`config.mk`:
```
export PLATFORM = asap7
export DESIGN_NAME = chain_stim_ctrl
export DESIGN_NICKNAME = d
export VERILOG_FILES = /design/src/rtl/chain_ctrl_pkg.sv /design/src/rtl/xor_sampler.sv /design/src/rtl/chain_stim_ctrl.sv
export SDC_FILE = /design/constraint.sdc
export NUM_CORES = 1
export LEC_CHECK = 0
export ABC_AREA = 1
export BUFFER_PORTS_ARGS = -buffer_cell BUFx2_ASAP7_75t_R
export CORE_MARGIN = 1.2
export CORE_UTILIZATION = 33
export CORNER = TC
export CTS_BUF_LIST = BUFx16f_ASAP7_75t_R
export DETAILED_ROUTE_END_ITERATION = 8
export GPL_ROUTABILITY_DRIVEN = 1
export PLACE_DENSITY = 0.5
export SLEW_MARGIN = 15
export SYNTH_ARGS = -nofsm -noshare
export SYNTH_HDL_FRONTEND = slang
export SYNTH_SLANG_ARGS = --single-unit
```
`constraint.sdc`:
```
# times in ps, capacitances in fF
create_clock -name sys_clk -period 950 [get_ports sys_clk]
set_input_delay 95 -clock sys_clk [delete_from_list [all_inputs] [get_ports sys_clk]]
set_output_delay 95 -clock sys_clk [all_outputs]
set_load 0.5 [all_outputs]
```
`src/rtl/chain_ctrl_pkg.sv`:
```
// rtl/chain_ctrl_pkg.sv - shared state encoding and widths for the chain stimulus controller
package chain_ctrl_pkg;

    typedef enum logic [2:0] {
        ST_IDLE   = 3'd0,
        ST_SETTLE = 3'd1,
        ST_RUN    = 3'd2,
        ST_DRAIN  = 3'd3,
        ST_DONE   = 3'd4
    } state_t;

    // Default width of the saturating result accumulators.
    localparam int SAT_W_DEFAULT = 32;

endpackage

```
`src/rtl/xor_sampler.sv`:
```
// rtl/xor_sampler.sv - XOR mismatch capture, edge history and saturating accumulators
// CHAIN_CTRL_SYNC_EN selects a two-flop synchronizer instead of a single capture flop.
module xor_sampler
    import chain_ctrl_pkg::*;
#(
    parameter int ACC_W = SAT_W_DEFAULT
) (
    input  logic             clk,
    input  logic             rst,
    input  logic             xor_in,
    input  logic             clr,
    input  logic             en,
    output logic [ACC_W-1:0] mismatch,
    output logic [ACC_W-1:0] edges
);

    logic samp;
    logic hist;

`ifdef CHAIN_CTRL_SYNC_EN
    logic meta;

    always_ff @(posedge clk or posedge rst) begin
        if (rst) begin
            meta <= 1'b0;
            samp <= 1'b0;
        end else begin
            meta <= xor_in;
            samp <= meta;
        end
    end
`else
    // Upstream already registers xor_in; one capture flop suffices.
    always_ff @(posedge clk or posedge rst) begin
        if (rst) begin
            samp <= 1'b0;
        end else begin
            samp <= xor_in;
        end
    end
`endif

    // History runs every cycle so the first enabled cycle sees a true previous sample.
    always_ff @(posedge clk or posedge rst) begin
        if (rst) begin
            hist <= 1'b0;
        end else begin
            hist <= samp;
        end
    end

    always_ff @(posedge clk or posedge rst) begin
        if (rst) begin
            mismatch <= '0;
            edges    <= '0;
        end else if (clr) begin
            mismatch <= '0;
            edges    <= '0;
        end else if (en) begin
            if (samp && (mismatch != '1)) begin
                mismatch <= mismatch + ACC_W'(1);
            end
            if (samp && !hist && (edges != '1)) begin
                edges <= edges + ACC_W'(1);
            end
        end
    end

endmodule

```
`src/rtl/chain_stim_ctrl.sv`:
```
// rtl/chain_stim_ctrl.sv - burst stimulus sequencer and mismatch result collector for the inverter-chain pair
// Optional macro CHAIN_CTRL_SYNC_EN: two-flop xor_in synchronizer in xor_sampler.
module chain_stim_ctrl
    import chain_ctrl_pkg::*;
#(
    parameter int CNT_W      = 16,
    parameter int DIV_W      = 8,
    parameter int ACC_W      = SAT_W_DEFAULT,
    parameter int SETTLE_CYC = 8
) (
    input  logic             sys_clk,
    input  logic             sys_rst,
    input  logic             start,
    input  logic [CNT_W-1:0] num_toggles,
    input  logic [DIV_W-1:0] half_period,
    output logic             stim_out,
    input  logic             xor_in,
    output logic             busy,
    output logic             res_valid,
    input  logic             res_ready,
    output logic [ACC_W-1:0] res_mismatch,
    output logic [ACC_W-1:0] res_edges
);

    localparam int SC_W = $clog2(SETTLE_CYC);

    state_t           state;
    state_t           nxt_state;
    logic [CNT_W-1:0] n_lat;
    logic [CNT_W-1:0] tog_cnt;
    logic [DIV_W-1:0] h_lat;
    logic [DIV_W-1:0] div_cnt;
    logic [SC_W-1:0]  win_cnt;
    logic             stim_q;
    logic             win_last;
    logic             div_last;
    logic             tog_last;
    logic             acc_clr;
    logic             acc_en;

    assign win_last = (win_cnt == SC_W'(SETTLE_CYC - 1));
    assign div_last = (div_cnt == h_lat);
    assign tog_last = (tog_cnt == (n_lat - CNT_W'(1)));

    assign acc_clr   = (state == ST_IDLE) && start;
    assign acc_en    = (state == ST_RUN) || (state == ST_DRAIN);
    assign busy      = (state == ST_SETTLE) || (state == ST_RUN) || (state == ST_DRAIN);
    assign res_valid = (state == ST_DONE);
    assign stim_out  = stim_q;

    always_ff @(posedge sys_clk or posedge sys_rst) begin
        if (sys_rst) begin
            state <= ST_IDLE;
        end else begin
            state <= nxt_state;
        end
    end

    always_comb begin
        nxt_state = state;
        case (state)
            ST_IDLE: begin
                if (start) nxt_state = ST_SETTLE;
            end
            ST_SETTLE: begin
                if (win_last) nxt_state = (n_lat == '0) ? ST_DRAIN : ST_RUN;
            end
            ST_RUN: begin
                if (div_last && tog_last) nxt_state = ST_DRAIN;
            end
            ST_DRAIN: begin
                if (win_last) nxt_state = ST_DONE;
            end
            ST_DONE: begin
                if (res_ready) nxt_state = ST_IDLE;
            end
            default: nxt_state = ST_IDLE;
        endcase
    end

    // Window counter is shared by SETTLE and DRAIN; RUN leaves it at zero.
    always_ff @(posedge sys_clk or posedge sys_rst) begin
        if (sys_rst) begin
            n_lat   <= '0;
            h_lat   <= '0;
            tog_cnt <= '0;
            div_cnt <= '0;
            win_cnt <= '0;
            stim_q  <= 1'b0;
        end else begin
            case (state)
                ST_IDLE: begin
                    if (start) begin
                        n_lat   <= num_toggles;
                        h_lat   <= half_period;
                        win_cnt <= '0;
                        stim_q  <= 1'b0;
                    end
                end
                ST_SETTLE: begin
                    win_cnt <= win_last ? '0 : win_cnt + SC_W'(1);
                    div_cnt <= '0;
                    tog_cnt <= '0;
                end
                ST_RUN: begin
                    if (div_last) begin
                        div_cnt <= '0;
                        stim_q  <= ~stim_q;
                        tog_cnt <= tog_cnt + CNT_W'(1);
                    end else begin
                        div_cnt <= div_cnt + DIV_W'(1);
                    end
                end
                ST_DRAIN: begin
                    win_cnt <= win_last ? '0 : win_cnt + SC_W'(1);
                end
                ST_DONE: begin
                    if (res_ready) stim_q <= 1'b0;
                end
                default: begin
                    stim_q <= 1'b0;
                end
            endcase
        end
    end

    xor_sampler #(
        .ACC_W (ACC_W)
    ) u_sampler (
        .clk      (sys_clk),
        .rst      (sys_rst),
        .xor_in   (xor_in),
        .clr      (acc_clr),
        .en       (acc_en),
        .mismatch (res_mismatch),
        .edges    (res_edges)
    );

endmodule

```
==> results of run 1 <==
-- stage by stage --
step                area (um2)  hold slack, ps
CTS                        136            35.8
finish                     136            39.5
global route               136            36.1
floorplan                  120            48.4
detailed placement         129            54.2
global placement           129            55.7
-- routing by layer --
| metal | GRT usage (%) | vias up | share of wire, % |
|---|---|---|---|
| M7 | 0 | - | 0 |
| M6 | 0 | 0 | 0 |
| M5 | 1.96 | 0 | 3.0 |
| M4 | 2.17 | 80 | 5.3 |
| M3 | 13.7 | 243 | 49 |
| M2 | 15.7 | 4379 | 43 |
| M1 | - | 3078 | - |
-- Yosys cell counts (7+ instances only) --
master,instances
AND2x2,33
AND3x1,53
AND4x1,10
AO21x1,63
AOI21x1,28
BUFx2,15
DFFASRHQNx1,121
INVx1,134
INVx2,10
NAND2x1,93
NAND3x1,15
NOR2x1,90
NOR3x1,7
OA21x2,27
OAI21x1,65
OR3x1,16
XNOR2x2,8
XOR2x2,39
-- sequential cells by signal, summed over array words and instances, names as in the netlist --
name / cells
u_sampler.mismatch: 32
state: 3
u_sampler.edges: 32
u_sampler.samp: 1
win_cnt: 3
stim_out: 1
tog_cnt: 16
div_cnt: 8
h_lat: 8
n_lat: 16
u_sampler.hist: 1
-- worst max-delay path: stages, from the launching register on --
cell	delay [ps]
DFFASRHQNx1	77
NOR2x2	24
AND3x4	34
AND3x4	32
NAND2x2	19
NOR2x2	23
NAND3x1	17
OAI21x1	80
INVx2	73
NAND2x1	42
OAI21x1	17
NOR2x1	12
-- final timing paths --
kind | from | endpoint | slack, ps
hold reg to reg | u_sampler.samp | u_sampler.hist | 53
setup / recovery | u_sampler.edges[0] | u_sampler.edges[30] | 469
min in group asynchronous | sys_rst | n_lat[6] | 52
setup reg to reg | u_sampler.edges[0] | u_sampler.edges[30] | 469
max in group asynchronous | sys_rst | u_sampler.edges[17] | 763
hold / removal | xor_in | u_sampler.samp | 40
-- layout make-up --
cell class                 count  area (um2)
timing repair buffer          98        7.25
clock buffer                  17        5.45
tie                          121        5.29
clock inverter                15       0.860
tap                          136        3.97
fill                        1835         206
multi-input combinational    575        60.3
inverter                     146        6.65
sequential                   121        45.9
-- report_power, final --
group,total [uW],internal (uW),leakage [uW],switching (uW)
Sequential,145,128,0.0200,16.3
Clock,198,125,0.00944,72.3
Combinational,85.6,40.3,0.0791,45.2
-- logic make-up (layout without fill, tap and decap cells) --
logic type | count (synthesis) | after routing | synth area share (%)
simple gates | 336 | 336 | 28.2
flops | 121 | 121 | 39.8
compound gates | 192 | 192 | 17.7
other cells | 1 | 121 | 0.0380
buf+inv | 169 | 276 | 7.74
xor+xnor | 47 | 47 | 6.55
==> flow_metrics.py, run 1 <==
metrics = {
    "run_status": {
        "status": "completed",
    },
    "timing": {
        "finalSetupViolations": 0,
        "period_share_pct": 50.6,
        "finalHoldViolCount": 0,
        "fmax_mhz": 2080,
        "min_period_ps": 481,
        "setup_tns_ps": 0,
        "fin_ws_ps": 469,
        "max-slew-margin-rel_pct": 38.3,
        "skew_ps": 5.74,
        "worstMarginPinSlew_ps": 197,
        "grt_setup_unrepaired": "no",
        "slew_viol_final": 0,
    },
    "layout": {
        "syn_to_final_growth_pct": 17.8,
        "drive_gt1_share_pct": 23.8,
        "diodes": 0,
        "fin_util_pct": 39.7,
        "layout_common_cells": "INVx1 (137), DFFASRHQNx1 (121), TIEHIx1 (121)",
        "final_common_cell": "INVx1",
        "nets": 1109,
        "fin_cells": 1229,
    },
    "synthesis": {
        "ys_ff_latch": 121,
        "syn_avg_cell_area_um2": 0.133,
        "synth_cells": 866,
        "ys_types": 34,
        "yosys.area.top_type": "DFFASRHQNx1",
        "yosys-top-cells-area": "DFFASRHQNx1 (40%), NAND2x1 (7.1%), NOR2x1 (6.8%)",
        "yosys_warnings": 1,
        "synth_flop_cell": "DFFASRHQNx1",
        "synth_top_cell_area_share_pct": 39.8,
        "syn-cell-area_um2": 115,
        "async_reset_ff_share_pct": 100,
        "seq_area_frac_synth_pct": 39.8,
    },
    "route": {
        "detail-route-antenna-nets": 0,
        "drc_errors": 0,
        "first_pass_iters": 4,
        "initialDrtViolationCount": 124,
        "route.m4.wl_um": 127,
        "vias_per_cell": 6.33,
        "vias": 7780,
        "wl_m2_um": 1020,
        "wl_per_cell_um": 1.94,
        "m3_length_um": 1170,
        "routed_wl_um": 2390,
    },
    "pwr": {
        "peakVddDrop_mv": 1.62,
        "leakagePower_uw": 0.108,
        "power_density_nw_per_um2": 3150,
        "total_power_uw": 428,
    },
    "placed_design": {
        "globalplace.congestion": 0.518,
        "placed_cells": 1197,
        "place_ws_ps": 470,
        "dpl.hpwl_um": 1770,
        "port_buffers": 95,
    },
    "grt": {
        "grt_start_max_net_pins": 96,
        "grt-ovfl-total": 0,
        "grt_pass1_wl_um": 3850,
        "grtUsageTotal_pct": 6.86,
        "grt_pass1_vias": 7511,
    },
    "setup_path": {
        "path_max_fanout": 21,
        "critPathKind": "reg2reg",
        "critPathRequiredTime_ps": 987,
        "reg2reg_depth": 11,
        "startpoint_type": "flip-flop",
        "crit_arrival_ps": 518,
        "worst_setup_path_end_kind": "flip-flop",
    },
    "cts": {
        "cts-hold-fix-buffers": 0,
        "clockRootBuffer": "BUFx16f",
        "clk_latency_ps": 60,
        "clock-sinks": 121,
        "cts_resized": 0,
        "tritoncts": "built",
        "path_clk_slew_ps": 11,
        "cts-buffers-inserted": 17,
        "cts_max_level": 4,
        "cts_setup_buffers": 0,
        "clockBufferDepth": 2,
    },
    "floorplanning": {
        "num_rows": 68,
        "die_w_um": 21.1,
        "start_util_pct": 33.7,
        "die_area_um2": 444,
        "core_um2": 342,
        "ios": 96,
        "die_y_um": 21.1,
    },
    "run": {
        "drv_cap": 0,
    },
    "min_path": {
        "hold_depth": 1,
        "hp-class": "in2reg",
    },
}
Note: power is estimated with default switching activity, not from simulation.
==> run 2, diff against run 1 <==
PLACE_DENSITY = 0.52   (was 0.5)
clock period = 400 ps   (was 950 ps; I/O delays follow)
==> run 2 against run 1 <==
  * Die area did not move
  * Critical path depth did not move
  * Clock skew rose by 1.3 ps
  * Largest cell class unchanged
==> flow_metrics.py, run 2 (same netlist as run 1, synthesis figures left out) <==
metrics = {
    "setup_path": {
        "crit_arrival_ps": 420,
        "startpoint_type": "flip-flop",
        "reg2reg_depth": 11,
        "critPathRequiredTime_ps": 438,
        "path_max_fanout": 17,
        "rrSetupSlack_ps": 18,
        "critPathKind": "reg2reg",
        "worst_setup_path_end_kind": "flip-flop",
    },
    "timing": {
        "period_share_pct": 95.5,
        "worstMarginPinSlew_ps": 188,
        "finalHoldViolCount": 0,
        "max-slew-margin-rel_pct": 41.2,
        "setup_tns_ps": 0,
        "min_period_ps": 382,
        "slew_viol_final": 0,
        "fmax_mhz": 2620,
        "finalSetupViolations": 0,
        "skew_ps": 7.04,
        "grt_setup_unrepaired": "no",
        "holdWs_ps": 2.35,
    },
    "layout": {
        "final_common_cell": "INVx1",
        "syn_to_final_growth_pct": 20.9,
        "drive_gt1_share_pct": 26.7,
        "diodes": 0,
        "fin_area_um2": 139,
        "layout_common_cells": "INVx1 (136), DFFASRHQNx1 (121), TIEHIx1 (121)",
        "nets": 1149,
        "n_fill_cell": 1846,
        "fin_util_pct": 40.7,
        "largestRegisters": "u_sampler.edges: 32 flops, u_sampler.mismatch: 32 flops",
    },
    "floorplanning": {
        "die_area_um2": 444,
        "ios": 96,
        "die_y_um": 21.1,
        "core_um2": 342,
        "num_rows": 68,
        "die_w_um": 21.1,
        "start_util_pct": 33.7,
    },
    "pwr": {
        "total_power_uw": 1030,
        "peakVddDrop_mv": 4.98,
        "power_density_nw_per_um2": 7400,
        "leakagePower_uw": 0.114,
    },
    "run": {
        "drv_cap": 0,
    },
    "route": {
        "drc_errors": 0,
        "vias": 8017,
        "wl_m2_um": 998,
        "m3_length_um": 1210,
        "initialDrtViolationCount": 119,
        "detail-route-antenna-nets": 0,
        "first_pass_iters": 4,
        "route.m4.wl_um": 135,
        "vias_per_cell": 6.32,
        "wl_per_cell_um": 1.91,
        "routed_wl_um": 2430,
    },
    "cts": {
        "clock-sinks": 121,
        "clockRootBuffer": "BUFx16f",
        "clockBufferDepth": 2,
        "tritoncts": "built",
        "cts-buffers-inserted": 17,
        "clk_latency_ps": 62,
        "path_clk_slew_ps": 12,
        "cts_max_level": 4,
    },
    "min_path": {
        "hp-class": "in2reg",
        "hold_depth": 2,
    },
    "placed_design": {
        "dpl.hpwl_um": 1810,
        "globalplace.congestion": 0.543,
        "place_area_um2": 131,
        "port_buffers": 95,
    },
    "grt": {
        "grtUsageTotal_pct": 6.90,
        "grt_start_max_net_pins": 57,
        "grt_pass1_wl_um": 3890,
        "grt-ovfl-total": 0,
        "grt_pass1_vias": 7738,
    },
    "run_status": {
        "status": "completed",
    },
}
==> run 2: cell count changes in the layout (fill, tap and decap cells not counted), sizes merged <==
cell,before,now
BUF,115,155
==> run 2: layout make-up <==
class	instances	area (um2)	share of cell area, %
clock inverters	15	0.904	0.649
tie cells	121	5.29	3.80
well taps	136	3.97	2.85
flip-flops and latches	121	45.9	33.0
inverters	146	6.68	4.80
clock buffers	17	5.45	3.92
multi-input cells	575	60.4	43.4
repair buffers	138	10.6	7.64
==> run 2: metal layers <==
metal | part of all wire [%] | vias up | track usage (%)
M5 | 3.4 | 0 | 2.17
M6 | 0 | 0 | 0
M4 | 5.6 | 79 | 2.03
M3 | 50 | 246 | 14.1
M1 | - | 3158 | -
M7 | 0 | - | 0
M2 | 41 | 4534 | 15.3
==> run 2: stage by stage <==
stage	setup slack, ps	std cells
6_report	18.1	1269
4_1_cts	3.69	1267
5_1_grt	0.233	1269
2_1_floorplan	25.7	986
3_5_place_dp	0.934	1219
3_3_place_gp	11.7	1219
==> run 2: worst paths after layout <==
| path | endpoint | start |
|---|---|---|
| min in group asynchronous | n_lat[3] | sys_rst |
| max in group asynchronous | u_sampler.edges[22] | sys_rst |
| max reg2reg | u_sampler.edges[24] | u_sampler.edges[1] |
| min reg2reg | u_sampler.hist | u_sampler.samp |
| min | n_lat[15] | num_toggles[15] |
| max | u_sampler.edges[24] | u_sampler.edges[1] |
==> run 2: power breakdown <==
part	switching [uW]	internal, uW	leakage [uW]
registers	35.9	305	0.0200
clock network	174	299	0.00952
logic	113	103	0.0847
==> run 2: timing repair <==
item                                    CTS  global route
pin swaps                                 0             3
setup buffers                             0             2
endpoints found under the hold margin    25             0
hold buffers                             16             0
endpoints found under the setup margin    1            10
gates resized for setup                   1             2
==> run 2: worst max-delay path, stage by stage, from the launching register on <==
cell and delay [ps]:
DFFASRHQNx1 70, NOR2x2 23, AND3x4 32, AND3x4 30
NAND2x2 24, NOR2x2 25, NAND3x1 24, OAI21x1 28
INVx3 37, NAND2x1 24, AND2x2 27, NOR2x1 10
==> run 3, diff against run 2 <==
PLACE_DENSITY = unset   (was 0.52)
REMOVE_ABC_BUFFERS = 1   (was unset)
==> run 3 against run 2 <==
  * Final area up 0.14%
  * Setup slack worse by 2.8 ps
  * Hold slack better by 1.3 ps
  * First-iteration DRC count down 17%
  * Register-to-register slack worse by 3 ps
  * Clock power about the same
  * Die area unchanged
  * Clock-buffer cell count unchanged
  * Total power about the same
  * Sequential power about the same
  * Flip-flop and latch count unchanged
  * Largest power group unchanged
==> flow_metrics.py, run 3 (same netlist as run 1, synthesis figures left out) <==
metrics = {
    "run_status": {
        "status": "completed",
    },
    "layout": {
        "n_fill_cell": 1792,
        "fin_cells": 1270,
        "multiInputGateArea_um2": 60.3,
        "diodes": 0,
        "nets": 1151,
        "syn_to_final_growth_pct": 21.0,
        "fin_area_um2": 139,
        "largestRegisters": "u_sampler.edges: 32 flops, u_sampler.mismatch: 32 flops",
        "layout_common_cells": "INVx1 (134), DFFASRHQNx1 (121), TIEHIx1 (121)",
        "register_area_um2": 45.9,
        "final_common_cell": "INVx1",
        "drive_gt1_share_pct": 26.8,
    },
    "setup_path": {
        "path_max_fanout": 7,
        "critPathRequiredTime_ps": 438,
        "worst_setup_path_end_kind": "flip-flop",
        "crit_path_start": "u_sampler.edges[1]",
        "critPathKind": "reg2reg",
        "cp_slowest_cell": "DFFASRHQNx1",
        "crit_buf_inv": 2,
        "startpoint_type": "flip-flop",
        "crit_arrival_ps": 422,
        "timing.rr.start": "u_sampler.edges[1]",
        "cp_top_family": "simple AND/OR/NAND/NOR gates",
        "slowest_delay_ps": 71,
        "path_cells": "NOR2x2 -> AND3x4 -> AND3x4 -> NAND2x2 -> NOR2x1 -> INVx2 -> NOR2x1 -> NAND2x1 -> INVx1 -> AOI21x1 -> OAI21x1 -> OAI21x1",
    },
    "route": {
        "first_pass_iters": 4,
        "initialDrtViolationCount": 99,
        "drc_errors": 0,
        "wl_per_cell_um": 1.87,
        "detail-route-antenna-nets": 0,
        "vias_per_cell": 6.39,
        "vias": 8113,
        "routed_wl_um": 2380,
    },
    "pwr": {
        "power_density_nw_per_um2": 7390,
        "leakagePower_uw": 0.114,
        "peakVddDrop_mv": 3.90,
    },
    "cts": {
        "clockRootBuffer": "BUFx16f",
        "clockBufferDepth": 2,
        "cts-buffers-inserted": 17,
        "cts_max_level": 4,
        "clock-sinks": 121,
        "path_clk_slew_ps": 10,
        "tritoncts": "built",
        "clk_latency_ps": 61,
    },
    "timing": {
        "finalHoldViolCount": 0,
        "max-slew-margin-rel_pct": 45.7,
        "slew_viol_final": 0,
        "grt_setup_unrepaired": "no",
        "worstMarginPinSlew_ps": 174,
        "finalSetupViolations": 0,
        "period_share_pct": 96.2,
        "fmax_mhz": 2600,
        "min_period_ps": 385,
        "skew_ps": 6.26,
    },
    "floorplanning": {
        "core_um2": 342,
        "die_y_um": 21.1,
        "die_w_um": 21.1,
        "die_area_um2": 444,
        "start_util_pct": 33.7,
        "ios": 96,
        "num_rows": 68,
    },
    "grt": {
        "grtUsageTotal_pct": 6.71,
        "grt_pass1_vias": 7639,
        "grt-ovfl-total": 0,
        "grt_pass1_wl_um": 3760,
        "grt_start_max_net_pins": 56,
    },
    "placed_design": {
        "dpl.hpwl_um": 1770,
        "port_buffers": 95,
        "placed_cells": 1219,
        "place_area_um2": 132,
        "globalplace.congestion": 0.524,
    },
    "run": {
        "drv_cap": 0,
    },
    "min_path": {
        "hp-start": "num_toggles[12]",
        "hp-class": "in2reg",
    },
}
run 3: changes by cell type in the layout (fill, tap and decap cells not counted):
cell     before  now
BUFx6f        3    5
INVx1       136  134
INVx2        17   18
INVx4         2    3
INVx5         1    0
NAND2x1      92   93
NAND2x2       5    4
run 3: power breakdown:
part	internal [uW]	switching, uW	total, uW	leakage [uW]
Sequential	305	35.4	340	0.0200
Clock	298	174	473	0.00952
Combinational	104	113	217	0.0849
run 3: final cells by class:
cell class                 instances  share of cell area [%]
multi-input combinational        575                    43.3
clock buffer                      17                    3.91
tap                              136                    2.85
inverter                         146                    4.78
clock inverter                    14                   0.628
timing repair buffer             140                    7.84
sequential                       121                    32.9
tie                              121                    3.80
run 3: stage by stage:
step                      util, %  TNS (ps)  hold slack (ps)  worst slack (ps)  power [uW]
final                        40.7         0             3.68              15.3        1030
after global routing         40.7         0             1.33              3.28        1070
after CTS                    40.6         0           0.0171              4.71        1040
after detailed placement     38.4         0             49.6              1.36         561
after global placement       38.4         0             49.5              5.82         559
after floorplan                 -     -6749             29.6              -152         494
run 3: path summary, 6_finish.rpt:
path,to,slack [ps],cells after the start
max in group asynchronous,n_lat[6],270,3
min reg2reg,u_sampler.hist,45,1
min,n_lat[12],4,2
max,u_sampler.edges[27],15,12
min in group asynchronous,u_sampler.edges[3],17,2
max reg2reg,u_sampler.edges[27],15,12
run 3: what timing repair did:
item | 4_1_cts | 5_1_grt
setup buffers | 0 | 4
hold buffers | 16 | 0
endpoints found under the setup margin | 0 | 10
endpoints found under the hold margin | 15 | 0
resized for setup | 0 | 1
run 3: metal layers:
layer / vias up / GRT usage (%) / routed length (um)
M5: 0 / 2.19 / 88
M3: 294 / 14.0 / 1200
M4: 92 / 1.85 / 148
M6: 0 / 0 / 0
M2: 4566 / 14.6 / 941
M1: 3161 / - / -
M7: - / 0 / 0
